[config.mk]
export PLATFORM = asap7
export DESIGN_NAME = exc_sequencer
export DESIGN_NICKNAME = d
export VERILOG_FILES = /design/src/rtl/exc_sequencer.sv
export SDC_FILE = /design/constraint.sdc
export NUM_CORES = 1
export LEC_CHECK = 0
export ABC_CLOCK_PERIOD_IN_PS = 381
export BUFFER_PORTS_ARGS = -buffer_cell BUFx2_ASAP7_75t_R
export CAP_MARGIN = 20
export CORE_ASPECT_RATIO = 2
export CORE_MARGIN = 1
export CORE_UTILIZATION = 50
export CORNER = TC
export CTS_CLUSTER_DIAMETER = 40
export DETAILED_ROUTE_END_ITERATION = 6
export PLACE_DENSITY = 0.93
export SLEW_MARGIN = 20
export SYNTH_ARGS = -nofsm -noshare
export SYNTH_HDL_FRONTEND = slang
export SYNTH_SLANG_ARGS = --single-unit
[constraint.sdc]
# times in ps, capacitances in fF
create_clock -name clk -period 381 [get_ports clk]
set_clock_uncertainty 5 [all_clocks]
set_input_delay 19.05 -clock clk [delete_from_list [all_inputs] [get_ports clk]]
set_output_delay 19.05 -clock clk [all_outputs]
set_load 2 [all_outputs]
[src/rtl/exc_sequencer.sv]
// exc_sequencer: CP0 exception/eret sequencer (stall, flush, strobe, fetch redirect).
// Define EXC_PENDING_EN to add a single-entry slot holding a request that arrives mid-sequence.
module exc_sequencer #(
  parameter logic [31:0] HANDLER_ADDR = 32'h00400004,
  parameter int          FLUSH_CYCLES = 2
) (
  input  logic        clk,
  input  logic        rst,
  input  logic        req_syscall,
  input  logic        req_break,
  input  logic        req_teq,
  input  logic [31:0] req_pc,
  input  logic        eret_req,
  input  logic [31:0] status,
  input  logic [31:0] epc_in,
  output logic        exception,
  output logic [3:0]  cause,
  output logic [31:0] exc_pc,
  output logic        eret,
  output logic        stall,
  output logic        flush,
  output logic        redirect_valid,
  output logic [31:0] redirect_pc,
  output logic        busy
);
  typedef enum logic [2:0] {IDLE, FLUSH, ISSUE, HANDLER, ERET} state_t;
  localparam logic [3:0] CNT_INIT = 4'(FLUSH_CYCLES - 1);
  state_t state_q, state_d;
  logic [3:0] cnt_q, cnt_d, cause_q, cause_d, req_cause;
  logic [31:0] pc_q, pc_d, redirect_pc_q, redirect_pc_d;
  logic exception_q, eret_q, stall_q, flush_q, redirect_valid_q, busy_q;
  logic unused_status;
  assign unused_status = ^status[31:4];
`ifdef EXC_PENDING_EN
  logic pend_q, pend_d;
  logic [3:0] pcause_q, pcause_d;
  logic [31:0] ppc_q, ppc_d;
`endif
  // Cause code 0 doubles as "no enabled request".
  always_comb
    req_cause = !status[0]                ? 4'd0 :
                (req_syscall && status[1]) ? 4'b1000 :
                (req_break && status[2])   ? 4'b1001 :
                (req_teq && status[3])     ? 4'b1101 : 4'd0;
  always_comb begin
    state_d = state_q;
    cnt_d = cnt_q;
    cause_d = cause_q;
    pc_d = pc_q;
`ifdef EXC_PENDING_EN
    pend_d = pend_q;
    pcause_d = pcause_q;
    ppc_d = ppc_q;
    if ((state_q == FLUSH || (state_q == HANDLER && !eret_req)) && !pend_q && req_cause != 4'd0) begin
      pend_d = 1'b1;
      pcause_d = req_cause;
      ppc_d = req_pc + 32'd4;
    end
`endif
    case (state_q)
      IDLE: if (req_cause != 4'd0) begin
        state_d = FLUSH;
        cnt_d = CNT_INIT;
        cause_d = req_cause;
        pc_d = req_pc + 32'd4;
      end
      FLUSH: if (cnt_q == 4'd0) state_d = ISSUE; else cnt_d = cnt_q - 4'd1;
      ISSUE: state_d = HANDLER;
      HANDLER: if (eret_req) state_d = ERET;
      ERET: begin
        state_d = IDLE;
`ifdef EXC_PENDING_EN
        if (pend_q) begin
          state_d = FLUSH;
          cnt_d = CNT_INIT;
          cause_d = pcause_q;
          pc_d = ppc_q;
          pend_d = 1'b0;
        end
`endif
      end
      default: state_d = IDLE;
    endcase
    redirect_pc_d = (state_d == ISSUE) ? HANDLER_ADDR : (state_d == ERET) ? epc_in : 32'd0;
  end
  always_ff @(posedge clk) begin
    if (rst) begin
      state_q <= IDLE;
      cnt_q <= '0;
      cause_q <= '0;
      pc_q <= '0;
      exception_q <= 1'b0;
      eret_q <= 1'b0;
      stall_q <= 1'b0;
      flush_q <= 1'b0;
      redirect_valid_q <= 1'b0;
      redirect_pc_q <= '0;
      busy_q <= 1'b0;
`ifdef EXC_PENDING_EN
      pend_q <= 1'b0;
      pcause_q <= '0;
      ppc_q <= '0;
`endif
    end else begin
      state_q <= state_d;
      cnt_q <= cnt_d;
      cause_q <= cause_d;
      pc_q <= pc_d;
      exception_q <= state_d == ISSUE;
      eret_q <= state_d == ERET;
      stall_q <= state_d == FLUSH;
      flush_q <= state_d == FLUSH;
      redirect_valid_q <= state_d == ISSUE || state_d == ERET;
      redirect_pc_q <= redirect_pc_d;
      busy_q <= state_d != IDLE;
`ifdef EXC_PENDING_EN
      pend_q <= pend_d;
      pcause_q <= pcause_d;
      ppc_q <= ppc_d;
`endif
    end
  end
  assign exception = exception_q;
  assign cause = cause_q;
  assign exc_pc = pc_q;
  assign eret = eret_q;
  assign stall = stall_q;
  assign flush = flush_q;
  assign redirect_valid = redirect_valid_q;
  assign redirect_pc = redirect_pc_q;
  assign busy = busy_q;
endmodule

After elaboration in Yosys (flattened, before gate mapping):

Index checks and enable logic that the tools add are counted.

* $add $sub $neg: 2
* equality and inequality tests: 8
* muxes and demuxes: 13
* bitwise logic cells: 1
* reduce and logical (&&, ||, !) cells: 12

Operators with widths (number)
* 23-bit two-way mux: 2
* 32-bit by 3-bit adder with 32-bit output, second input constant: 1
* 4-bit two-way mux: 6
* 3-bit case mux with 4 select lines: 1
* 3-bit by 2-bit == test with 1-bit output, second input constant: 3
* 3-bit two-way mux: 3
* 4-bit case mux with 2 select lines: 1
* 3-bit by 1-bit == test with 1-bit output, second input constant: 2
* 4-bit logical NOT: 1
* 2-bit != test, second input constant: 2
* 4-bit nonzero test: 1
* 4-bit by 1-bit subtractor with 4-bit output, second input constant: 1
* 3-bit == test, second input constant: 1
* 1-bit logical AND: 3
* 3-bit logical NOT: 1
* 3-bit AND reduction: 1
* 3-bit nonzero test: 1
* 3-bit OR reduction: 1
* 2-bit AND reduction: 1
* 2-bit nonzero test: 1
* 1-bit logical OR: 1
* 1-bit NOT: 1

* register bits after elaboration: 80
* input port bits: 102
* logic and storage cells: 47

Longest topological paths before layout:

Gate-level depths: netlist (run 1).

* word-level depth: 11
* mapped depth: 6

Least setup slack after synthesis (run 1):

Ideal clock, no wire load.

* path kind: flip-flop to flip-flop
* from: reg state_q[2]
* to: reg pc_q[12], in the netlist exc_pc[12]
* library setup time: 20.1 ps
* arrival: 232.8 ps
* slack: 123.1 ps
* cell stages (with the launch flop): 6
* path buffers: 2
* period minus slack after synthesis: 257.9 ps
* cell sequence: DFFHQNx1 > AND4x1 > AND2x2 > BUFx3 > BUFx3 > OA211x2

* cells in the longest elaborated chain, start to end: 2

Ends and longest elaborated chain
* start: declaration: line 28 `state_t state_q, state_d;`
* start signal: assignment: line 105 `state_q <= state_d;`
* 3-bit logical NOT: line 60 `case (state_q)`
* 2-bit AND reduction (no source line)
* end signal: assignment: line 108 `pc_q <= pc_d;`
* end: declaration: line 30 `logic [31:0] pc_q, pc_d, redirect_pc_q, redirect_pc_d;`

No other way between the ends.
A chain may end at the register's enable or synchronous reset.

Final worst setup path (run 1):

* from: reg state_q[2]
* to: reg pc_q[5], in the netlist exc_pc[5]

Same word-level chain as after synthesis.

==> results of run 1 <==
==> final cells by class <==
cell class | instances | share of cell area, %
tap | 106 | 4.03
multi-input combinational | 233 | 32.6
clock buffer | 12 | 2.61
tie | 1 | 0.0571
sequential | 78 | 29.7
clock inverter | 4 | 0.476
inverter | 87 | 4.97
timing repair buffer | 266 | 25.6
==> stage by stage <==
| stage | hold WS (ps) | power (W) | setup slack (ps) |
|---|---|---|---|
| finish | 1.05 | 0.000640 | 83.9 |
| global route | -1.09 | 0.000655 | 76.5 |
| CTS | 0.0286 | 0.000637 | 86.1 |
| detailed placement | 38.0 | 0.000426 | 90.3 |
| global placement | 37.9 | 0.000423 | 94.3 |
| floorplan | 21.1 | 0.000381 | 123 |
==> report_power, final <==
group | switching (W) | total, W | internal (W)
registers | 0.00000897 | 0.000281 | 0.000272
clock network | 0.0000924 | 0.000204 | 0.000111
logic | 0.0000786 | 0.000156 | 0.0000775
total | 0.000180 | 0.000640 | 0.000460
==> logic make-up (layout without fill, tap and decap cells) <==
family	Yosys count	count (layout)	synth area share (%)
and+or+nand+nor	145	145	26.2
xor gates and xnor gates	17	17	5.09
buffers and inverters	111	369	10.8
DFF	78	78	42.5
AOI/OAI and AO/OA	71	71	15.3
other	1	1	0.0817
==> cell usage in the layout, fill, tap and decap left out, drive strengths merged, types with 5 or more instances in the layout <==
master  count
BUF       278
INV        91
DFFHQN     78
AND2       40
AND4       34
AO21       25
AND3       19
AND5       17
OA211      16
NAND2      14
XNOR2      11
AOI211      9
AOI21       9
NOR2        8
OR3         8
XOR2        6
OA21        5
==> timing repair <==
action,4_1_cts,5_1_grt
hold buffers,102,12
gates resized for setup,0,0
hold endpoints to repair,52,12
==> state kept, by name, indices dropped and copies added, names as in the netlist <==
| name | cells |
|---|---|
| busy | 1 |
| cause | 3 |
| cnt_q | 4 |
| exc_pc | 32 |
| exception | 1 |
| flush | 1 |
| redirect_pc | 32 |
| redirect_valid | 1 |
| state_q | 3 |
==> final timing paths <==
kind,from,to,slack (ps),cells after the start
max,state_q[2],exc_pc[5],84,5
min,epc_in[11],redirect_pc[11],1,4
max reg2reg,state_q[2],exc_pc[5],84,5
min reg2reg,exc_pc[8],exc_pc[8],61,2
==> per-layer routing <==
layer	wire length [um]	track usage (%)	part of all wire, %	up-vias
M7	0	0	0	-
M1	-	-	-	1923
M5	59	4.05	4.2	0
M2	436	20.1	31	2521
M3	790	25.7	56	336
M4	134	3.74	9.4	69
M6	0	0	0	0
==> worst max-delay path, stage by stage (launching register included) <==
cell	delay, ps
DFFHQNx1_ASAP7_75t_R	75
AND4x1_ASAP7_75t_R	53
AND2x2_ASAP7_75t_R	59
BUFx3_ASAP7_75t_R	50
NAND2x1_ASAP7_75t_R	13
OA211x2_ASAP7_75t_R	35
==> results by group, run 1 <==
Run status
  • Outcome: complete, no violations

Timing
  • Slew margin rel.: 66.3%
  • Portion of the clock cycle consumed by the worst path in the final layout: 78.0%
  • Min Clock Period, post-route: 297 ps
  • Hold Vio Cnt, Final: 0
  • Setup repair after global routing missed its margin: no
  • Final total negative setup slack: 0 ps
  • Max Clock Freq: 3370 MHz
  • Total count of max-transition violations in the final report: 0
  • Tightest Pin Transition: 108 ps
  • Final setup violating endpoints: 0

Synth
  • Number of distinct library cells after synthesis: 30
  • Ranking of synthesized cells by instance count: INVx1_ASAP7_75t_R, DFFHQNx1_ASAP7_75t_R, AND2x2_ASAP7_75t_R, AND4x1_ASAP7_75t_R, AO21x1_ASAP7_75t_R
  • Average footprint of a synthesized cell: 0.127 sq um
  • Share of synthesized area occupied by flip-flops and latches: 42.5%
  • Post-Syn Nets: 525
  • Area share of the leading cell type in the synthesized netlist: 42.5%
  • Cell with the most instances after synthesis: INVx1_ASAP7_75t_R
  • Gate Count Post-Synth: 423
  • Leading cell types by total area after synthesis: DFFHQNx1_ASAP7_75t_R, INVx1_ASAP7_75t_R, AND2x2_ASAP7_75t_R
  • Cell type with the largest total area after synthesis: DFFHQNx1_ASAP7_75t_R
  • Cell area after technology mapping: 53.6 sq um
  • Share of flip-flops with an asynchronous set or reset after synthesis: 0%
  • Yosys warning total: 1
  • FF+latch count, synth: 78
  • Ys flop type: DFFHQNx1_ASAP7_75t_R

Power and ir drop
  • IR drop worst, VDD: 3.04 mV
  • P_leak: 69.7 nW
  • Power density cells: 8360 nW/um^2

Global routing
  • Overflow left after global routing: 0
  • All-Layer GR Usage: 11.1%
  • Maximum number of pins on one net before global-route repair: 35
  • First-pass GRT wire length: 2250 um
  • Via count of the first global-routing pass: 4821

Final layout
  • Post-route cell area: 76.6 sq um
  • Flip-flop and latch area: 22.7 sq um
  • Antenna diodes: 0
  • Number of filler cells placed in the layout: 457
  • Fraction of final layout cells with drive strength greater than 1: 54.9%
  • Post-layout instance count excluding filler cells: 787
  • Multi-input gate area: 25.0 sq um
  • Final Core Density: 73.5%
  • Final net count: 778
  • Area growth, synth to finish: 43.1%

Clock network
  • Setup repair bufs after CTS: 0
  • Clock latency reported for the late side of the worst-skew pair: 64 ps
  • CTS Sinks: 78
  • Buffer levels on the longest clock path: 2
  • Number of H-tree levels: 3
  • CTS buffer count: 9
  • Clock-pin slew reported for the worst setup and hold paths after clock tree synthesis: 26 ps
  • Cell chosen for the clock root: BUFx4_ASAP7_75t_R
  • CTS tree: done

Floorplanning
  • Core Region: 104 sq um
  • Starting Density: 51.3%
  • Die height: 16.6 um
  • Top Ports: 176
  • Die area: 155 sq um
  • Cell row count: 53
  • Horizontal extent of the die: 9.32 um

Drt
  • Antenna-violating nets left: 0
  • Vias/cell: 6.16
  • Final Routed Wirelength: 1420 um
  • Routed via count: 4849
  • Drt first-iter violations: 96
  • Routed WL per cell: 1.80 um
  • Detailed-routing iteration count for the pre-antenna-repair pass: 3
  • Number of DRC violations after detailed routing: 0

Hold path
  • Tightest Hold Check Type: primary input to flip-flop

Setup path
  • Signal arrival time at the worst endpoint: 352 ps
  • Max Fanout on Critical Path: 21
  • Critical path class: flip-flop to flip-flop
  • Required arrival time at the worst endpoint: 436 ps
  • Critical path launch point type: flip-flop
  • Critical path capture point type: flip-flop

Placed design
  • Gpl congestion: 0.535
  • Placed instance count: 657
  • Placed standard-cell area: 66.0 sq um
  • Half-perimeter wire length of the detailed placement result: 978 um
  • Port Buffers: 146

Run
  • Number of maximum-capacitance constraint violations: 0
No activity file was read; power rests on OpenSTA's default activity.
==> run 2, diff against run 1 <==
- ABC_CLOCK_PERIOD_IN_PS: 381 -> 260
- CORE_UTILIZATION: 50 -> 45
- PLACE_DENSITY: 0.93 -> 0.89
- clock period: 381 -> 260 ps (I/O delays scaled with it)
==> run 2 against run 1 <==
Net effect:
- power increased by 48%
- sequential power increased by 46%
- first-iteration DRC count shrank 4.2%
- final area rose by 3.5%
- fmax up 16%
- register-to-register slack lost 81 ps
- global-route usage shrank 0.24 points
- sequential cell count unchanged
- die area rose by 9.2%
==> results by group, run 2 (synthesis results as in run 1) <==
Run status
  • Outcome: complete, no violations

Drt
  • Vias/cell: 6.13 (-0.48%)
  • Final Routed Wirelength: 1530 um (+7.6%)
  • Drt first-iter violations: 92 (-4.2%)
  • Detailed-routing iteration count for the pre-antenna-repair pass: 4 (+1)
  • Antenna-violating nets left: 0 (unchanged)
  • Routed WL per cell: 1.85 um (+2.5%)
  • Routed length on M3: 851 um (+7.7%)
  • Wire length on M4: 127 um (-5.2%)
  • Routed via count: 5065 (+4.5%)
  • Sum of routed wire segments on M2: 478 um (+9.6%)
  • Number of DRC violations after detailed routing: 0 (unchanged)

Power and ir drop
  • Overall power consumption: 0.000946 W (+48%)
  • P_leak: 74.2 nW (+6.5%)
  • Sequential power share: 43.3% (-0.5 points)
  • Part of the power in combinational logic: 25.3% (+0.9 points)
  • Share of total power in the clock network: 31.4% (-0.4 points)
  • Internal power: 0.000675 W (+47%)
  • Switching fraction of total power: 28.6% (+0.52 points)
  • IR drop worst, VDD: 4.11 mV (+35%)
  • Power density cells: 11900 nW/um^2 (+43%)
  • Psw: 0.000271 W (+50%)

Floorplanning
  • Horizontal extent of the die: 9.71 um (+4.3%)
  • Die area: 169 sq um (+9.2%)
  • Cell row count: 56 (+5.7%)
  • Starting Density: 46.2% (-5.1 points)
  • Top Ports: 176 (unchanged)
  • Die height: 17.4 um (+4.8%)
  • Core Region: 116 sq um (+11%)

Clock network
  • CTS Sinks: 78 (unchanged)
  • Number of H-tree levels: 3 (unchanged)
  • Clock-pin slew reported for the worst setup and hold paths after clock tree synthesis: 26 ps (about the same)
  • Cell chosen for the clock root: BUFx4_ASAP7_75t_R
  • Setup repair bufs after CTS: 0 (unchanged)
  • CTS tree: done
  • Clock latency reported for the late side of the worst-skew pair: 65 ps (about the same)
  • Buffer levels on the longest clock path: 2 (unchanged)
  • CTS buffer count: 9 (unchanged)

Timing
  • Min Clock Period, post-route: 257 ps (-40.1 ps)
  • Final setup violating endpoints: 0 (unchanged)
  • Final total negative setup slack: 0 ps (unchanged)
  • Total count of max-transition violations in the final report: 0 (unchanged)
  • Hold Vio Cnt, Final: 0 (unchanged)
  • Max Clock Freq: 3890 MHz (+16%)
  • Final Hold Slack: 2.84 ps (+1.80 ps)
  • Portion of the clock cycle consumed by the worst path in the final layout: 98.9% (+21 points)
  • Setup repair after global routing missed its margin: yes
  • Slew margin rel.: 72.9% (+6.6 points)
  • Tightest Pin Transition: 86.7 ps (-21.1 ps)

Final layout
  • Leading cell type in the layout, fill and taps excluded: BUFx2_ASAP7_75t_R
  • Post-route cell area: 79.3 sq um (+3.5%)
  • Fraction of final layout cells with drive strength greater than 1: 57.0% (+2.1 points)
  • Antenna diodes: 0 (unchanged)
  • Post-layout instance count excluding filler cells: 826 (+5.0%)
  • Most used cells in the layout excluding fill and tap cells: BUFx2_ASAP7_75t_R, INVx1_ASAP7_75t_R, DFFHQNx1_ASAP7_75t_R
  • Final net count: 811 (+4.2%)
  • Area growth, synth to finish: 48.1%

Hold path
  • Hold path depth: 4 (unchanged)
  • Tightest Hold Check Type: primary input to flip-flop
  • Hold Startpoint: req_pc[7]
  • Hold worst-path end: exc_pc[8]

Placed design
  • Placed instance count: 673 (+2.4%)
  • Port Buffers: 146 (unchanged)
  • Half-perimeter wire length of the detailed placement result: 1040 um (+6.8%)
  • Gpl congestion: 0.547 (+2.3%)
  • Placed standard-cell area: 67.0 sq um (+1.5%)

Global routing
  • Overflow left after global routing: 0 (unchanged)
  • Maximum number of pins on one net before global-route repair: 27 (-23%)
  • All-Layer GR Usage: 10.9% (-0.24 points)
  • Via count of the first global-routing pass: 5095 (+5.7%)
  • First-pass GRT wire length: 2370 um (+5.5%)

Setup path
  • Cell type with the highest occurrence count on the critical path: AND2x2_ASAP7_75t_R
  • Signal arrival time at the worst endpoint: 305 ps (-47 ps)
  • Crit. Startpoint: state_q[0]
  • Capture instance of the worst register-to-register path: redirect_pc[12]
  • Ordered cell list for the critical path: BUFx3, INVx1, AND2x2, AND4x1, BUFx5, AND2x2, BUFx2
  • Worst stage delay on the critical path: 57 ps (-18 ps)
  • Critical path class: flip-flop to flip-flop
  • Max Fanout on Critical Path: 19 (-9.5%)
  • Critical path capture point type: flip-flop
  • Critical path launch point type: flip-flop
  • Register-to-Register Setup Slack: 3 ps (-81 ps)
  • Required arrival time at the worst endpoint: 308 ps (-128 ps)
  • Library cell contributing the largest single delay on the critical path: DFFHQNx1_ASAP7_75t_R
  • Worst R2R Path Depth: 7 (+2)
  • Beginning of the worst register-to-register path: state_q[0]

Run
  • Number of maximum-capacitance constraint violations: 0 (unchanged)
-- run 2: changes by cell type in the layout (fill, tap and decap cells not counted) --
cell	previous run	this run
BUFx10_ASAP7_75t_R	1	0
BUFx2_ASAP7_75t_R	260	284
BUFx3_ASAP7_75t_R	4	14
BUFx4f_ASAP7_75t_R	0	1
BUFx5_ASAP7_75t_R	0	1
BUFx6f_ASAP7_75t_R	2	1
INVx3_ASAP7_75t_R	2	0
INVx5_ASAP7_75t_R	1	0
INVx6_ASAP7_75t_R	1	3
-- run 2: worst max path at each step --
stage          depth (start not counted)         endpoint  slack (ps)
3_5_place_dp                           4        exc_pc[5]          12
3_3_place_gp                           4        exc_pc[2]          14
4_1_cts                                7  redirect_pc[11]           4
6_report                               7  redirect_pc[12]           3
2_1_floorplan                          5       exc_pc[12]           2
5_1_grt                                7  redirect_pc[16]          -4
-- run 2: worst max-delay path: cells and delay by family (launching register included) --
kind,cells,cell delay (ps)
AND/OR/NAND/NOR,3,88
buffers and inverters,4,91
flip-flops,1,57
-- run 2: per-layer routing --
layer	part of all wire, %	track usage, %
M6	0	0
M3	56	26.0
M4	8.3	2.57
M5	4.5	4.29
M7	0	0
M2	31	19.3
-- run 2: final cells by class --
type | instances | area, sq um
Fill cell | 551 | 36.6
Multi-Input combinational cell | 233 | 25.0
Sequential cell | 78 | 22.7
Timing Repair Buffer | 299 | 22.1
Inverter | 87 | 3.81
Tap cell | 112 | 3.27
Clock buffer | 13 | 1.98
Clock inverter | 3 | 0.350
Tie cell | 1 | 0.0437
-- run 2: what timing repair did --
action / CTS / global route
endpoints found under the hold margin: 59 / 1
setup endpoints to repair: 0 / 19
resized for setup: 0 / 2
hold buffers: 136 / 1
-- run 2: power groups by stage --
| stage | combinational, W | sequential, W | clock (W) |
|---|---|---|---|
| floorplan | 0.000133 | 0.000425 | 0 |
| global placement | 0.000202 | 0.000424 | 0 |
| detailed placement | 0.000206 | 0.000425 | 0 |
| CTS | 0.000236 | 0.000409 | 0.000297 |
| global route | 0.000248 | 0.000411 | 0.000310 |
| finish | 0.000239 | 0.000409 | 0.000297 |
-- run 2: metrics by stage --
stage                     worst slack (ps)  utilization (%)
final                                 2.97             68.4
after detailed placement              11.6             57.7
after global placement                14.5             57.7
after global routing                 -3.61             68.4
after floorplan                       2.09                -
after CTS                             4.49             68.3
==> run 3, diff against run 2 <==
- BUFFER_PORTS_ARGS: -buffer_cell BUFx2_ASAP7_75t_R -> -buffer_cell BUFx4_ASAP7_75t_R
==> run 3 against run 2 <==
Net effect:
- power decreased by 0.20%
- setup slack better by 2.4 ps
- fmax is 0.96% higher
- largest cell class is now buffers
- routed wire length is 4.4% lower
- core utilization is 3.6 points higher
- non-clock buffer count fell by 10
- cell count decreased by 1.2%
- via count down 2.5%
- hold slack about the same
- clock-buffer cell count down 3
- critical path depth is the same
==> results by group, run 3 (synthesis results as in run 1) <==
Run status
  • Outcome: complete, no violations

Setup path
  • Required arrival time at the worst endpoint: 308 ps (about the same)
  • Worst stage delay on the critical path: 58 ps (about the same)
  • Ordered cell list for the critical path: BUFx3, INVx1, AND2x2, AND4x1, BUFx6f, AND2x2, BUFx2
  • Critical path capture point type: flip-flop
  • Max Fanout on Critical Path: 25 (+6)
  • Cell type with the highest occurrence count on the critical path: AND2x2_ASAP7_75t_R
  • Critical path launch point type: flip-flop
  • Signal arrival time at the worst endpoint: 303 ps (-2 ps)
  • Library cell contributing the largest single delay on the critical path: DFFHQNx1_ASAP7_75t_R
  • Critical path class: flip-flop to flip-flop

Floorplanning
  • Top Ports: 176 (unchanged)
  • Horizontal extent of the die: 9.71 um (unchanged)
  • Die area: 169 sq um (unchanged)
  • Cell row count: 56 (unchanged)
  • Die height: 17.4 um (unchanged)
  • Core Region: 116 sq um (unchanged)
  • Starting Density: 46.2% (unchanged)

Drt
  • Wire length on M4: 123 um (-3.1%)
  • Number of DRC violations after detailed routing: 0 (unchanged)
  • Sum of routed wire segments on M2: 463 um (-3.1%)
  • Antenna-violating nets left: 0 (unchanged)
  • Detailed-routing iteration count for the pre-antenna-repair pass: 4 (unchanged)
  • Routed via count: 4938 (-2.5%)
  • Routed length on M3: 804 um (-5.5%)
  • Vias/cell: 6.05 (-1.3%)
  • Routed WL per cell: 1.79 um (-3.2%)
  • Final Routed Wirelength: 1460 um (-4.4%)
  • Drt first-iter violations: 167 (+82%)

Power and ir drop
  • IR drop worst, VDD: 3.42 mV (-17%)
  • Part of the power in combinational logic: 28.2% (+2.9 points)
  • Switching fraction of total power: 29.8% (+1.1 points)
  • Power density cells: 11300 nW/um^2 (-5.1%)
  • P_leak: 82.8 nW (+12%)
  • Internal power: 0.000663 W (-1.8%)
  • Psw: 0.000281 W (+3.7%)
  • Sequential power share: 43.3% (about the same)
  • Share of total power in the clock network: 28.4% (-3.0 points)

Clock network
  • Number of H-tree levels: 3 (unchanged)
  • CTS Sinks: 78 (unchanged)
  • Clock-pin slew reported for the worst setup and hold paths after clock tree synthesis: 29 ps (+3 ps)
  • Cell chosen for the clock root: BUFx4_ASAP7_75t_R
  • Clock latency reported for the late side of the worst-skew pair: 65 ps (about the same)
  • CTS tree: done
  • Setup repair bufs after CTS: 0 (unchanged)
  • CTS buffer count: 9 (unchanged)
  • Buffer levels on the longest clock path: 2 (unchanged)

Final layout
  • Post-route cell area: 83.4 sq um (+5.2%)
  • Fraction of final layout cells with drive strength greater than 1: 56.5% (-0.47 points)
  • Most used cells in the layout excluding fill and tap cells: BUFx4_ASAP7_75t_R, BUFx2_ASAP7_75t_R, INVx1_ASAP7_75t_R
  • Antenna diodes: 0 (unchanged)
  • Leading cell type in the layout, fill and taps excluded: BUFx4_ASAP7_75t_R
  • Final net count: 801 (-1.2%)
  • Area growth, synth to finish: 55.8%

Placed design
  • Placed standard-cell area: 71.4 sq um (+6.7%)
  • Gpl congestion: 0.548 (+0.15%)
  • Port Buffers: 146 (unchanged)
  • Worst slack, placed: 8.00 ps (-3.58 ps)
  • Half-perimeter wire length of the detailed placement result: 1010 um (-3.7%)

Timing
  • Total count of max-transition violations in the final report: 0 (unchanged)
  • Portion of the clock cycle consumed by the worst path in the final layout: 97.9% (-0.94 points)
  • Setup repair after global routing missed its margin: no
  • Worst setup slack after layout: 5.42 ps (+2.45 ps)
  • Max Clock Freq: 3930 MHz (+0.96%)
  • Hold Vio Cnt, Final: 0 (unchanged)
  • Final setup violating endpoints: 0 (unchanged)
  • Min Clock Period, post-route: 255 ps (-2.45 ps)
  • Tightest Pin Transition: 88.0 ps (+1.28 ps)
  • Final total negative setup slack: 0 ps (unchanged)
  • Slew margin rel.: 72.5% (-0.40 points)

Global routing
  • Maximum number of pins on one net before global-route repair: 26 (-3.7%)
  • First-pass GRT wire length: 2270 um (-4.1%)
  • Overflow left after global routing: 0 (unchanged)
  • Via count of the first global-routing pass: 4926 (-3.3%)
  • All-Layer GR Usage: 10.4% (-0.50 points)

Hold path
  • Tightest Hold Check Type: primary input to flip-flop

Run
  • Number of maximum-capacitance constraint violations: 0 (unchanged)
[run 3: cell count changes in the layout (fill, tap and decap cells not counted), moves of 2 or more]
cell,delta
BUFx2_ASAP7_75t_R,-158
BUFx4_ASAP7_75t_R,+146
BUFx6f_ASAP7_75t_R,+2
CKINVDCx5p33_ASAP7_75t_R,+2
[run 3: worst max-delay path, delay by kind of cell (launching register included)]
kind,cells,cell delay [ps]
buffers and inverters,4,86
flip-flops,1,58
AND/OR/NAND/NOR,3,89
[run 3: metal layers]
layer,up-vias,part of all wire (%),GRT usage [%]
M7,-,0,0
M4,82,8.4,2.87
M2,2549,32,18.8
M3,338,55,24.2
M1,1969,-,-
M5,0,4.7,4.16
M6,0,0,0
[run 3: path summary, 6_finish.rpt]
| kind | startpoint | slack, ps | cells past startpoint | end |
|---|---|---|---|---|
| setup / recovery | state_q[0] | 5 | 7 | redirect_pc[13] |
| setup reg to reg | state_q[0] | 5 | 7 | redirect_pc[13] |
| hold reg to reg | exc_pc[13] | 61 | 2 | exc_pc[13] |
| hold / removal | epc_in[17] | 3 | 4 | redirect_pc[17] |
[run 3: layout make-up]
| class | instances | area, sq um |
|---|---|---|
| Inverter | 87 | 3.81 |
| Clock inverter | 6 | 1.33 |
| Clock buffer | 10 | 1.36 |
| Fill cell | 521 | 32.5 |
| Multi-Input combinational cell | 233 | 25.1 |
| Sequential cell | 78 | 22.7 |
| Tie cell | 1 | 0.0437 |
| Tap cell | 112 | 3.27 |
| Timing Repair Buffer | 289 | 25.8 |
[run 3: what timing repair did]
item | 4_1_cts | 5_1_grt
hold buffers | 119 | 7
gates resized for setup | 0 | 3
hold endpoints to repair | 55 | 7
endpoints found under the setup margin | 0 | 10
[run 3: per-stage QoR]
stage               hold WS [ps]  utilization (%)  total power, W  instances
floorplan                   15.0                -        0.000558        423
global placement            39.6             61.6        0.000655        674
detailed placement          39.7             61.6        0.000658        674
CTS                        0.120             71.4        0.000941        809
global route              -0.257             72.0        0.000969        816
finish                      2.80             72.0        0.000944        816
[run 3: power groups by stage]
stage	Sequential (W)	Combinational (W)	Clock (W)
after CTS	0.000409	0.000261	0.000271
final	0.000409	0.000266	0.000268
after global placement	0.000424	0.000231	0
after detailed placement	0.000425	0.000233	0
after global routing	0.000410	0.000277	0.000282
after floorplan	0.000425	0.000133	0
